--- src/rtl/scan_decoder_pkg.sv ---
// Shared types and constants for the scan_decoder block.
package scan_decoder_pkg;

    typedef enum logic [1:0] {
        IDLE   = 2'b00,
        DIRECT = 2'b01,
        SCAN   = 2'b10
    } state_e;

    localparam logic MODE_DIRECT = 1'b0;
    localparam logic MODE_SCAN   = 1'b1;

endpackage

--- src/rtl/scan_decoder_dwell_timer.sv ---
// Free-running dwell counter: ticks when the count reaches DWELL-1, then wraps to 0.
module dwell_timer #(
    parameter int unsigned DWELL = 4
) (
    input  logic clk,
    input  logic rst_n,
    input  logic clr,
    output logic tick
);

    localparam int unsigned CntW = ($clog2(DWELL + 1) > 1) ? $clog2(DWELL + 1) : 1;

    logic [CntW-1:0] count_q, count_d;

    assign tick = (count_q == CntW'(DWELL - 1));

    always_comb begin
        count_d = count_q + CntW'(1);
        if (clr || tick) begin
            count_d = '0;
        end
    end

    always_ff @(posedge clk or negedge rst_n) begin
        if (!rst_n) begin
            count_q <= '0;
        end else begin
            count_q <= count_d;
        end
    end

endmodule

--- src/rtl/scan_decoder.sv ---
// Registered N-to-2^N one-hot decoder with direct (handshaked) and scan modes.
// Define SCAN_DECODER_ACTIVE_LOW_EN to drive out active-low (idle value all-ones).
module scan_decoder
    import scan_decoder_pkg::*;
#(
    parameter int unsigned SEL_W = 2,
    parameter int unsigned DWELL = 4
) (
    input  logic                        clk,
    input  logic                        rst_n,
    input  logic                        en,
    input  logic                        mode,
    input  logic                        sel_valid,
    input  logic [SEL_W-1:0]            sel,
    output logic                        sel_ready,
    output logic [(2**SEL_W)-1:0]       out,
    output logic                        out_valid,
    output logic [SEL_W-1:0]            idx,
    output logic                        wrap
);

    localparam int unsigned NUM_OUT = 2 ** SEL_W;

    state_e             state_q, state_d;
    logic [NUM_OUT-1:0] out_q, out_d;
    logic [SEL_W-1:0]   idx_q, idx_d;
    logic               valid_q, valid_d;
    logic               wrap_q, wrap_d;
    logic               tick;
    logic               timer_clr;

    // Held in clear outside SCAN and on the entry edge so the first position gets a full dwell.
    assign timer_clr = (state_q != SCAN) || (state_d != SCAN);

    dwell_timer #(
        .DWELL (DWELL)
    ) u_dwell_timer (
        .clk   (clk),
        .rst_n (rst_n),
        .clr   (timer_clr),
        .tick  (tick)
    );

    always_ff @(posedge clk or negedge rst_n) begin
        if (!rst_n) begin
            state_q <= IDLE;
        end else begin
            state_q <= state_d;
        end
    end

    always_comb begin
        state_d = IDLE;
        if (!en) begin
            state_d = IDLE;
        end else if (mode == MODE_DIRECT) begin
            state_d = DIRECT;
        end else begin
            state_d = SCAN;
        end
    end

    always_comb begin
        idx_d   = idx_q;
        valid_d = valid_q;
        wrap_d  = 1'b0;
        unique case (state_d)
            IDLE: begin
                idx_d   = '0;
                valid_d = 1'b0;
            end
            DIRECT: begin
                if (state_q == DIRECT && sel_valid) begin
                    idx_d   = sel;
                    valid_d = 1'b1;
                end
            end
            SCAN: begin
                valid_d = 1'b1;
                if (state_q != SCAN) begin
                    idx_d = '0;
                end else if (tick) begin
                    idx_d  = idx_q + SEL_W'(1);
                    wrap_d = (idx_q == SEL_W'(NUM_OUT - 1));
                end
            end
            default: begin
                idx_d   = '0;
                valid_d = 1'b0;
            end
        endcase
        // Out only changes when idx is (re)loaded; otherwise it holds, including the
        // pre-accept zero after entering DIRECT from IDLE.
        out_d = out_q;
        if (state_d == IDLE) begin
            out_d = '0;
        end else if (idx_d != idx_q || valid_d != valid_q || state_d != state_q) begin
            out_d = valid_d ? (NUM_OUT'(1) << idx_d) : '0;
        end
    end

    always_ff @(posedge clk or negedge rst_n) begin
        if (!rst_n) begin
            out_q   <= '0;
            idx_q   <= '0;
            valid_q <= 1'b0;
            wrap_q  <= 1'b0;
        end else begin
            out_q   <= out_d;
            idx_q   <= idx_d;
            valid_q <= valid_d;
            wrap_q  <= wrap_d;
        end
    end

    assign sel_ready = (state_q == DIRECT);
    assign out_valid = valid_q;
    assign idx       = idx_q;
    assign wrap      = wrap_q;
`ifdef SCAN_DECODER_ACTIVE_LOW_EN
    assign out = ~out_q;
`else
    assign out = out_q;
`endif

endmodule
--- config.mk ---
export PLATFORM = ihp-sg13g2
export DESIGN_NAME = scan_decoder
export DESIGN_NICKNAME = d
export VERILOG_FILES = /design/src/rtl/scan_decoder_pkg.sv /design/src/rtl/scan_decoder_dwell_timer.sv /design/src/rtl/scan_decoder.sv
export SDC_FILE = /design/constraint.sdc
export NUM_CORES = 1
export LEC_CHECK = 0
export BUFFER_PORTS_ARGS = -buffer_cell sg13g2_buf_2
export CELL_PAD_IN_SITES_DETAIL_PLACEMENT = 1
export CELL_PAD_IN_SITES_GLOBAL_PLACEMENT = 1
export CORE_AREA = 22 22 85 88
export CTS_BUF_LIST = sg13g2_buf_4 sg13g2_buf_8
export DETAILED_ROUTE_END_ITERATION = 8
export DIE_AREA = 0 0 107 110
export HOLD_SLACK_MARGIN = 0.03
export PLACE_DENSITY = 0.78
export SYNTH_ARGS = -nofsm -noshare
export SYNTH_HDL_FRONTEND = slang
export SYNTH_SLANG_ARGS = --single-unit
export TNS_END_PERCENT = 30
--- constraint.sdc ---
create_clock -name clk -period 1.8 [get_ports clk]
set_input_delay 0 -clock clk [delete_from_list [all_inputs] [get_ports clk]]
set_output_delay 0 -clock clk [all_outputs]
set_load 0.02 [all_outputs]
-- After elaboration in Yosys (flattened, before gate mapping)
Cells that the tools add are included.
- bits in registers: 13
- input bits: 7
- output and inout bits: 9
- word-level logic and storage cells: 41
- add/subtract/negate cells: 2
- eq/ne operators: 10
- shift operators: 1
- multiplexer cells: 15
- reductions and logical operators: 7
- operators with widths (cell ; count):
    2-to-1 mux 4 bit ; 3
    2-to-1 mux 2 bit ; 5
    == test 2 x 1 -> 1 bit, second input constant ; 2
    == test 2 bit, second input constant ; 2
    logical OR 1 bit ; 4
    2-to-1 mux 1 bit ; 4
    inequality test 2 bit ; 2
    inequality test 2 bit, second input constant ; 2
    case mux 2 bit (2 select lines) ; 1
    << shifter 1 x 2 -> 4 bit, first input constant ; 1
    adder 3 x 1 -> 3 bit, second input constant ; 1
    == test 3 x 2 -> 1 bit, second input constant ; 1
    2-to-1 mux 3 bit ; 1
    adder 2 x 1 -> 2 bit, second input constant ; 1
    logical NOT 2 bit ; 1
    case mux 1 bit (2 select lines) ; 1
    nonzero test 2 bit ; 1
    logical AND 1 bit ; 1
    inequality test 1 bit ; 1

-- Logic depth before layout (Yosys ltp)
Gate-level depths: netlist (run 1).
- depth in word-level cells: 9
- depth in mapped cells: 7
- mapped depth without buffers: 7

-- Modules after synthesis
A second synthesis (run 1) with hierarchy kept.
- cells, all modules: 85
- area total of the unflattened synthesis: 1413.4 um^2
- modules (own cells, without submodules) (module ; times used ; cells each ; area each (um^2) ; sequential area each (um^2)):
    scan_decoder ; 1 ; 75 ; 1201.1 ; 489.9
    dwell_timer ; 1 ; 10 ; 212.3 ; 147.0

-- Worst setup path after synthesis (run 1)
OpenSTA, ideal clock, no wires.
- kind: register -> register
- from: register state_q[0]
- to: register out_q[1], in the netlist out[1]
- library setup time: 0.122 ns
- data arrival time: 1.043 ns
- required time: 1.678 ns
- slack: 0.635 ns
- stages on the path, launching flop included: 7
- clock period less this slack: 1.165 ns
- path through: dfrbpq_1 nor2b_2 nand4_1 and2_1 a221oi_1 nand3_1 nand4_1
- cells in the longest elaborated chain, start to end: 8
- elaborated cells on any way between the ends: 18
- those cells by class: eq/ne (5); shift (1); mux (8); reduce/logical (4)
- RTL lines (item ; RTL line ; RTL):
    start: declaration ; scan_decoder.sv:24 ; state_e state_q, state_d;
    start signal: assignment ; scan_decoder.sv:48 ; state_q <= state_d;
    == test 2 x 1 -> 1 bit (*) ; - ;
    named net sel_ready ; scan_decoder.sv:15 ; output logic sel_ready,
    logical AND 1 bit (*) ; scan_decoder.sv:73 ; if (state_q == DIRECT && sel_valid) begin
    2-to-1 mux 2 bit / 2-to-1 mux 1 bit (equally long branches) ; scan_decoder.sv:73 ;
    case mux 2 bit (2 select lines) / case mux 1 bit (2 select lines) (equally long branches) ; scan_decoder.sv:67 ; unique case (state_d)
    << shifter 1 x 2 -> 4 bit, or another cell as far along ; scan_decoder.sv:98 ; out_d = valid_d ? (NUM_OUT'(1) << idx_d) : '0;
    2-to-1 mux 4 bit / logical OR 1 bit (equally long branches) ; scan_decoder.sv:98, scan_decoder.sv:97 ;
    2-to-1 mux 4 bit / logical OR 1 bit (equally long branches) ; scan_decoder.sv:97 ; end else if (idx_d != idx_q || valid_d != valid_q || state_d != state_q) begin
    2-to-1 mux 4 bit / nonzero test 2 bit (equally long branches) ; - ;
    end signal: assignment ; scan_decoder.sv:109 ; out_q <= out_d;
    end: declaration ; scan_decoder.sv:25 ; logic [NUM_OUT-1:0] out_q, out_d;
Mark *: on every way through the listed nets, which the timed path passes. The rest lies on a longest branch. The select of a mux whose other input is x is not followed.
A chain may end at the register's enable or synchronous reset.

-- Worst setup path in the final report (run 1)
- from: register u_dwell_timer.count_q[0]
- to: register out_q[0], in the netlist out[0]
- cells in the longest elaborated chain, start to end: 8
- elaborated cells on any way between the ends: 12
- those cells by class: eq/ne (2); shift (1); mux (6); reduce/logical (3)
- RTL lines (item ; RTL line ; RTL):
    start: declaration ; scan_decoder_dwell_timer.sv:13 ; logic [CntW-1:0] count_q, count_d;
    start signal: assignment ; scan_decoder_dwell_timer.sv:28 ; count_q <= count_d;
    == test 3 x 2 -> 1 bit (*) ; scan_decoder_dwell_timer.sv:15 ; assign tick = (count_q == CntW'(DWELL - 1));
    2-to-1 mux 2 bit (*) ; scan_decoder.sv:82 ; end else if (tick) begin
    2-to-1 mux 2 bit (*) ; scan_decoder.sv:80 ; if (state_q != SCAN) begin
    case mux 2 bit (2 select lines) (*) ; scan_decoder.sv:67 ;
    named net idx_d[1] ; scan_decoder.sv:26 ; logic [SEL_W-1:0] idx_q, idx_d;
    << shifter 1 x 2 -> 4 bit / inequality test 2 bit (equally long branches) ; scan_decoder.sv:98, scan_decoder.sv:97 ;
    2-to-1 mux 4 bit / logical OR 1 bit (equally long branches) ; scan_decoder.sv:98, scan_decoder.sv:97 ;
    2-to-1 mux 4 bit / logical OR 1 bit (equally long branches) ; scan_decoder.sv:97 ;
    2-to-1 mux 4 bit / nonzero test 2 bit (equally long branches) ; - ;
Marked as above.

==> results of run 1 <==
-- cells by family (layout without fill, tap and decap cells) --
group | Yosys count | in the layout | share of synthesized area [%]
DFF | 13 | 13 | 47.63
buffers and inverters | 6 | 29 | 3.392
AOI/OAI and AO/OA | 10 | 10 | 8.548
xor gates and xnor gates | 1 | 1 | 1.085
and+or+nand+nor | 53 | 53 | 39.35
-- layout make-up --
| type | instances | area, µm² |
|---|---|---|
| Inverter | 5 | 30.84 |
| Timing Repair Buffer | 20 | 190.5 |
| Clock buffer | 3 | 43.55 |
| Clock inverter | 1 | 5.443 |
| Fill cell | 302 | 2478 |
| Sequential cell | 13 | 636.9 |
| Multi-Input combinational cell | 64 | 655.0 |
-- worst max path at each step --
stage                             startpoint      to
floorplan                         state_q[0]  out[1]
global placement    u_dwell_timer.count_q[0]  out[1]
detailed placement  u_dwell_timer.count_q[0]  out[0]
CTS                 u_dwell_timer.count_q[0]  out[0]
global route        u_dwell_timer.count_q[0]  out[0]
finish              u_dwell_timer.count_q[0]  out[0]
-- power breakdown --
| group | internal [µW] | switching, µW |
|---|---|---|
| logic | 19.5 | 26.2 |
| registers | 397 | 4.47 |
| clock network | 63.3 | 64.2 |
-- metrics by stage --
stage	instance area, µm²	utilization (%)	setup slack, ns	hold WS [ns]	total power [µW]
2_1_floorplan	1337	-	0.6350	0.06745	429.3
3_3_place_gp	1481	36.64	0.5408	0.1925	448.5
3_5_place_dp	1481	36.64	0.4512	0.2100	450.0
4_1_cts	1562	38.66	0.3983	0.04140	576.4
5_1_grt	1562	38.66	0.2377	0.04247	590.9
6_report	1562	38.66	0.3893	0.03759	574.3
-- flip-flops by register name, summed over array words and instances, names as in the netlist --
signal / cells
out: 4
state_q: 2
wrap: 1
idx: 2
u_dwell_timer.count_q: 3
out_valid: 1
-- routing by layer --
metal   wire length, µm  GRT usage (%)  vias to the layer above
Metal2             1500          8.864                      311
Metal1                -              -                      361
Metal5                0              0                        -
Metal4               20              0                        0
Metal3             1275          5.860                        4
-- cell usage in the layout (no fill, tap or decap), drive strengths merged --
master	n
a21o	2
a21oi	3
a221oi	2
and2	3
and3	3
buf	21
dfrbpq	13
dlygate4sd3	2
inv	6
nand2	4
nand2b	1
nand3	13
nand3b	2
nand4	10
nor2	8
nor2b	4
o21ai	3
or2	3
or4	2
xnor2	1
-- timing repair --
item	in CTS	in global routing
hold buffers	2	0
endpoints found under the hold margin	2	0
resized for setup	0	0
==> impl_metrics.toml, run 1 <==
[timing]
worst_slew_margin_rel_pct = 88.31
hold_violations = 0
fin_worst_skew_ns = 0.007664
slew_violations = 0
worst_pin_slew_ns = 0.2931
setup_tns_ns = 0
fmax_ghz = 0.7089
rsz0062_at_grt = "false"
setup_viol = 0
drv_fanout = 0
period_needed_ns = 1.411
fin_crit_sh_pct = 78.37

[synthesis]
ys_types = 25
yosysSeqAreaShare_pct = 47.63
yosysWarningCount = 1
synth_top_area_cell = "dfrbpq_1"
synth_ff_type = "dfrbpq_1"
synth_top_area_share_pct = 47.63
syn_inst = 83
syn_nets = 90
synth.area.top_cells = "dfrbpq_1 (48%), nand3_1 (8.8%), nand4_1 (8.1%)"
syn_avg_cell_area_um2 = 16.11
syn_area_mm2 = 0.001337
ys_ff_latch = 13
ys_top_cells_by_count = "dfrbpq_1 (13), nand3_1 (13), nand4_1 (10), nor2_1 (7)"

[setup_path]
cp_slowest_cell = "dfrbpq_1"
crit_arrival_ns = 1.46
critPathBufInv = 2
path_max_fanout = 8
worstPathRequired_ns = 1.85
worstSetupPathType = "flip-flop to flip-flop"
startpoint_type = "flip-flop"
r2r_end = "out[0]"
r2r_start = "u_dwell_timer.count_q[0]"
rrSetupSlack_ns = 0.39
cp_common_cell = "nand4_1"
path_cells = "nand3b_1, or4_1, o21ai_1, a21oi_2, inv_2, buf_1, nand4_1, nand4_1"
critPathTopFamily = "simple AND/OR/NAND/NOR gates"
cp-end-kind = "flip-flop"
path_depth = 8
cpPeakStageDelay_ns = 0.23
r2r_cells = 8

[floorplan]
die-width_um = 107
chipHeight_um = 110
core_area_mm2 = 0.004041
rows = 17
die_area_mm2 = 0.01177
tap_cells = 0
start_util_pct = 33.09
io_pins = 16

[clocking]
post-cts-setup-buffers = 0
clk_latency_ns = 0.18
htree_levels = 1
clockBufferDepth = 2
cts_buffers = 3
cts_root_buf = "buf_4"
clk_transition_reported_paths_ns = 0.05
clock_sinks = 13
tritoncts = "done"

[placed_design]
dp_hpwl_um = 2225
gp_congestion = 0.4974
dp_cells = 100
port_buffers = 15

[drt]
ant_nets = 0
vias_per_cell = 6.377
firstDrtPassIters = 4
drc_errors = 0
wire_per_inst_um = 26.38
drt_iter0_drc = 21
drt-total-wl_um = 2796
vias = 676

[power_and_ir_drop]
vdd_drop_max_mv = 1.684
powerDensity_mw_per_mm2 = 367.6
p_leak_uw = 0.1500

[layout]
antennaDiodeCount = 0
area_delta_synth_final_pct = 16.83
final_cells = 106
drive_gt1_share_pct = 25.47
final_nets = 114

[global_route]
antenna_found_initial = 0
grt_overflow_total = 0
grt_pass1_vias = 729
grt_max_degree = 9
track_usage_pct = 3.603
grt_pass1_wl_um = 4550

[min_path]
hold_path_class = "primary input to asynchronous set/reset pin"

[outcome]
outcome = "completed"

[flow_run]
max_cap_violations = 0
Power figures use the tool's default switching activity.
==> run 2: changes to the inputs <==
- ABC_AREA: default -> 1
- PLACE_DENSITY: 0.78 -> 0.75
- clock period: 1.8 -> 1.4 ns (I/O delays scaled with it)
==> run 2 against run 1 <==
Compared with the run above: global-route usage is 0.44 points lower; sequential cell count stayed put; cell count is 0.94% lower; die area stayed put; sequential share of layout area is 2.6 points higher; total power is 27% higher; register-to-register slack worse by 0.16 ns.
==> impl_metrics.toml, run 2 <==
[outcome]
outcome = "completed"

[timing]
setup_viol = 0
worst_slew_margin_rel_pct = 91.05
rsz0062_at_grt = "false"
drv_fanout = 0
worst_pin_slew_ns = 0.2244
fin_worst_skew_ns = 0.004271
setup_tns_ns = 0
hold_ws_ns = 0.04943
slew_violations = 0
hold_violations = 0
fmax_ghz = 0.8469
fin_crit_sh_pct = 84.34
period_needed_ns = 1.181

[clocking]
post-cts-setup-buffers = 0
cts_buffers = 3
clock_sinks = 13
clk_transition_reported_paths_ns = 0.05
cts_root_buf = "buf_4"
clk_latency_ns = 0.17
clockBufferDepth = 2
htree_levels = 1
postCtsHoldBufs = 3
tritoncts = "done"
cts-resized-gates = 0

[drt]
drt-total-wl_um = 2432
vias_per_cell = 5.457
drt_iter0_drc = 54
wl_metal2_um = 1373
drc_errors = 0
ant_nets = 0
wire_per_inst_um = 23.16
wl_metal4_um = 18
dr_wl_metal3_um = 1041
firstDrtPassIters = 4
vias = 573

[setup_path]
crit_arrival_ns = 1.24
rrSetupSlack_ns = 0.23
r2r_cells = 10
cp-end-kind = "flip-flop"
r2r_start = "idx[0]"
cpPeakStageDelay_ns = 0.35
startpoint_type = "primary input"
path_cells = "dlygate4sd3_1, buf_2, nand2_2, inv_2, nand2_2, nor2_1, nand2_1, nand3_1, nand2_2, nor2b_2, nand2_2, nand2_1, nand2_1"
cp_slowest_cell = "dlygate4sd3_1"
critPathTopFamily = "simple AND/OR/NAND/NOR gates"
r2r_end = "out[2]"
worstPathRequired_ns = 1.46
path_max_fanout = 6
worstSetupPathType = "primary input to flip-flop"
critPathBufInv = 3
cp_common_cell = "nand2_2"

[synthesis]
synth.area.top_cells = "dfrbpq_1 (52%), nand2_1 (11%), nand3_1 (8.1%)"
ys_top_cells_by_count = "nand2_1 (18), dfrbpq_1 (13), nand3_1 (11), nor2_1 (10), nand2_2 (7)"
syn_area_mm2 = 0.001227
yosysWarningCount = 1
syn_avg_cell_area_um2 = 14.96
synth_ff_type = "dfrbpq_1"
synth_top_area_cell = "dfrbpq_1"
synth_top_area_share_pct = 51.92
ys_ff_latch = 13
syn_inst = 82
syn_nets = 89
ys_types = 16
yosysSeqAreaShare_pct = 51.92
synth.most_common_cell = "nand2_1"

[flow_run]
max_cap_violations = 0

[global_route]
antenna_found_initial = 0
gr-usage-metal3_pct = 4.841
grt_overflow_total = 0
grt_max_degree = 9
grt_pass1_wl_um = 3981
busiest_layer = "Metal2"
track_usage_pct = 3.163
use_metal2_pct = 8.170
grt_pass1_vias = 623
use_metal4_pct = 0

[power_and_ir_drop]
vdd_drop_max_mv = 6.372
p_leak_uw = 0.1553
powerDensity_mw_per_mm2 = 496.1

[layout]
area_delta_synth_final_pct = 19.67
drive_gt1_share_pct = 33.33
largest_register_ffs = 4
final_cell_mix = "nand2_1 (18), buf_2 (15), dfrbpq_1 (13)"
layout_commonest_cell = "nand2_1"
antennaDiodeCount = 0
final_nets = 113

[floorplan]
core_area_mm2 = 0.004041
io_pins = 16
chipHeight_um = 110
rows = 17
tap_cells = 0
die-width_um = 107
die_area_mm2 = 0.01177
start_util_pct = 30.35

[placed_design]
port_buffers = 15
dp_hpwl_um = 2006
gp_congestion = 0.4828

[min_path]
hold_path_class = "primary input to asynchronous set/reset pin"
-- run 2: worst reg2reg max path, delay by kind of cell, from the launching register on --
kind	cells	stage delay, ns
flip-flops	1	0.24
AND/OR/NAND/NOR	9	0.73
buffers and inverters	1	0.08
-- run 2: area by class of cell --
cell class / instances / area, µm²
clock buffers: 3 / 43.55
flip-flops and latches: 13 / 636.9
multi-input cells: 59 / 528.0
inverters: 10 / 61.69
fillers: 308 / 2573
clock inverters: 1 / 5.443
repair buffers: 19 / 192.3
-- run 2: power by group --
group	internal, µW	switching, µW
clock network	81.1	76.2
logic	22.5	31.7
registers	511	4.98
total	615	113
-- run 2: metal layers --
layer   vias to the layer above  part of all wire, %
Metal1                      317                    -
Metal2                      254                   56
Metal3                        2                   43
Metal4                        0                 0.74
Metal5                        -                    0
-- run 2: how the worst max path moves through the flow --
stage | startpoint | to | slack, ns | depth (start not counted)
global placement | state_q[0] | out[0] | 0.31 | 9
detailed placement | idx[0] | out[2] | 0.25 | 10
CTS | mode | out[2] | 0.23 | 13
global route | state_q[1] | out[2] | 0.11 | 10
finish | mode | out[2] | 0.22 | 13
floorplan | idx[0] | out[0] | 0.39 | 10
-- run 2: cells by family (layout without fill, tap and decap cells) --
kind of cell / count (synthesis) / count (layout) / synth area share (%)
simple gates: 56 / 56 / 40.68
compound gates: 3 / 3 / 2.364
flops: 13 / 13 / 51.92
buf+inv: 10 / 33 / 5.030
-- run 2: per-stage QoR --
stage	setup slack (ns)	instance area (µm²)	power [µW]	utilization [%]	instances
2_1_floorplan	0.3925	1227	548.4	-	82
3_3_place_gp	0.3062	1370	571.5	33.90	98
3_5_place_dp	0.2491	1370	573.0	33.90	98
4_1_cts	0.2345	1468	733.7	36.33	105
5_1_grt	0.1058	1468	750.4	36.33	105
6_report	0.2193	1468	728.1	36.33	105
==> run 3: changes to the inputs <==
- clock period: 1.4 -> 1.2 ns (I/O delays scaled with it)
==> run 3 against run 2 <==
Compared with the run above: non-clock buffer count rose by 6; total power rose by 18%; die area did not move; clock power rose by 19%; critical path depth fell by 3; utilization rose by 1.5 points; routed wire length rose by 6.6%; sequential share of layout area fell by 1.5 points; first-iteration DRC count fell by 1.9%; combinational power rose by 24%; largest power group unchanged.
==> impl_metrics.toml, run 3 (synthesis gave the netlist of run 2 again) <==
[setup_path]
path_max_fanout = 5
critPathLaunch = "state_q[1]"
crit_end = "out[1]"
r2r_cells = 10
crit_arrival_ns = 1.21
worstPathRequired_ns = 1.26
r2r_end = "out[1]"
r2r_start = "state_q[1]"
worstSetupPathType = "flip-flop to flip-flop"
rrSetupSlack_ns = 0.06
cp-end-kind = "flip-flop"
startpoint_type = "flip-flop"

[clocking]
clock_sinks = 13
cts_buffers = 3
clockBufferDepth = 2
htree_levels = 1
tritoncts = "done"
clk_latency_ns = 0.17
clk_transition_reported_paths_ns = 0.05
cts_root_buf = "buf_4"

[layout]
final_cells = 111
largest_register_ffs = 4
drive_gt1_share_pct = 36.94
regArea_um2 = 640.5
final_cell_mix = "nand2_1 (16), buf_2 (16), nand3_1 (11), dfrbpq_1 (11)"
fin_util_pct = 37.81
final_nets = 119
multi_input_area_um2 = 538.9
area_delta_synth_final_pct = 24.56
n_fill_cell = 308
antennaDiodeCount = 0

[placed_design]
pre_cts_slack_ns = 0.04956
gp_congestion = 0.4827
port_buffers = 15
dp_cells = 100
dp_hpwl_um = 2029

[floorplan]
tap_cells = 0
die-width_um = 107
chipHeight_um = 110
rows = 17
die_area_mm2 = 0.01177
core_area_mm2 = 0.004041
io_pins = 16
start_util_pct = 30.35

[drt]
dr_wl_metal3_um = 1066
drc_errors = 0
wl_metal4_um = 20
ant_nets = 0
wl_metal2_um = 1505
vias = 593
wire_per_inst_um = 23.35
vias_per_cell = 5.342
drt-total-wl_um = 2592
drt_iter0_drc = 53
firstDrtPassIters = 4

[power_and_ir_drop]
vdd_drop_max_mv = 14.82
powerDensity_mw_per_mm2 = 561.7
p_leak_uw = 0.1521

[timing]
hold_violations = 0
worst_slew_margin_rel_pct = 90.91
fin_crit_sh_pct = 95.36
fin_worst_skew_ns = 0.0008705
rsz0062_at_grt = "true"
hold_ws_ns = 0.05524
slew_violations = 0
fmax_ghz = 0.8739
period_needed_ns = 1.144
drv_fanout = 0
worst_slack_ns = 0.05566
setup_viol = 0
worst_pin_slew_ns = 0.2278

[global_route]
grt_pass1_wl_um = 4075
track_usage_pct = 3.316
grt_overflow_total = 0
antenna_found_initial = 0
grt_pass1_vias = 645
grt_max_degree = 9

[outcome]
outcome = "completed"

[min_path]
hold_path_class = "primary input to asynchronous set/reset pin"

[flow_run]
max_cap_violations = 0
run 3: worst min path at each step:
stage	startpoint	cells after the start	endpoint
3_5_place_dp	en	3	state_q[1]
5_1_grt	rst_n	1	out[3]
2_1_floorplan	mode	1	state_q[0]
4_1_cts	rst_n	1	out[3]
3_3_place_gp	en	3	state_q[1]
6_report	rst_n	1	out[3]
run 3: area by class of cell:
class | count | share of cell area (%)
clock buffers | 3 | 2.850
clock inverters | 1 | 0.3563
inverters | 10 | 4.038
multi-input cells | 59 | 35.27
flip-flops and latches | 13 | 41.92
repair buffers | 25 | 15.56
run 3: metrics by stage:
stage	cell area (µm²)	setup TNS, ns	power, µW
after floorplan	1227	0	639.8
after global placement	1384	0	667.1
after detailed placement	1384	0	669.3
after CTS	1482	0	861.0
after global routing	1528	-0.1634	892.5
final	1528	0	858.1
run 3: power breakdown:
group          switching [µW]  internal (µW)
clock network            93.0           94.8
registers                5.24            598
logic                    39.2           28.1
run 3: timing repair:
item	CTS	global route
setup buffers	0	4
hold endpoints to repair	2	0
resized for setup	0	6
setup endpoints to repair	0	4
hold buffers	3	0
run 3: worst max-delay path, stage by stage (launching register included):
cell and delay, ns:
dfrbpq_2 0.20, inv_2 0.03, nand3_1 0.06, buf_1 0.10
a21oi_1 0.14, a22oi_1 0.13, nand2_2 0.08, nor2b_2 0.11
nand2_2 0.09, nand2_1 0.05, nand2_1 0.04
run 3: metal layers:
metal   part of all wire, %  GRT usage, %
Metal2                   58         8.701
Metal3                   41         4.968
Metal4                 0.77             0
Metal5                    0             0
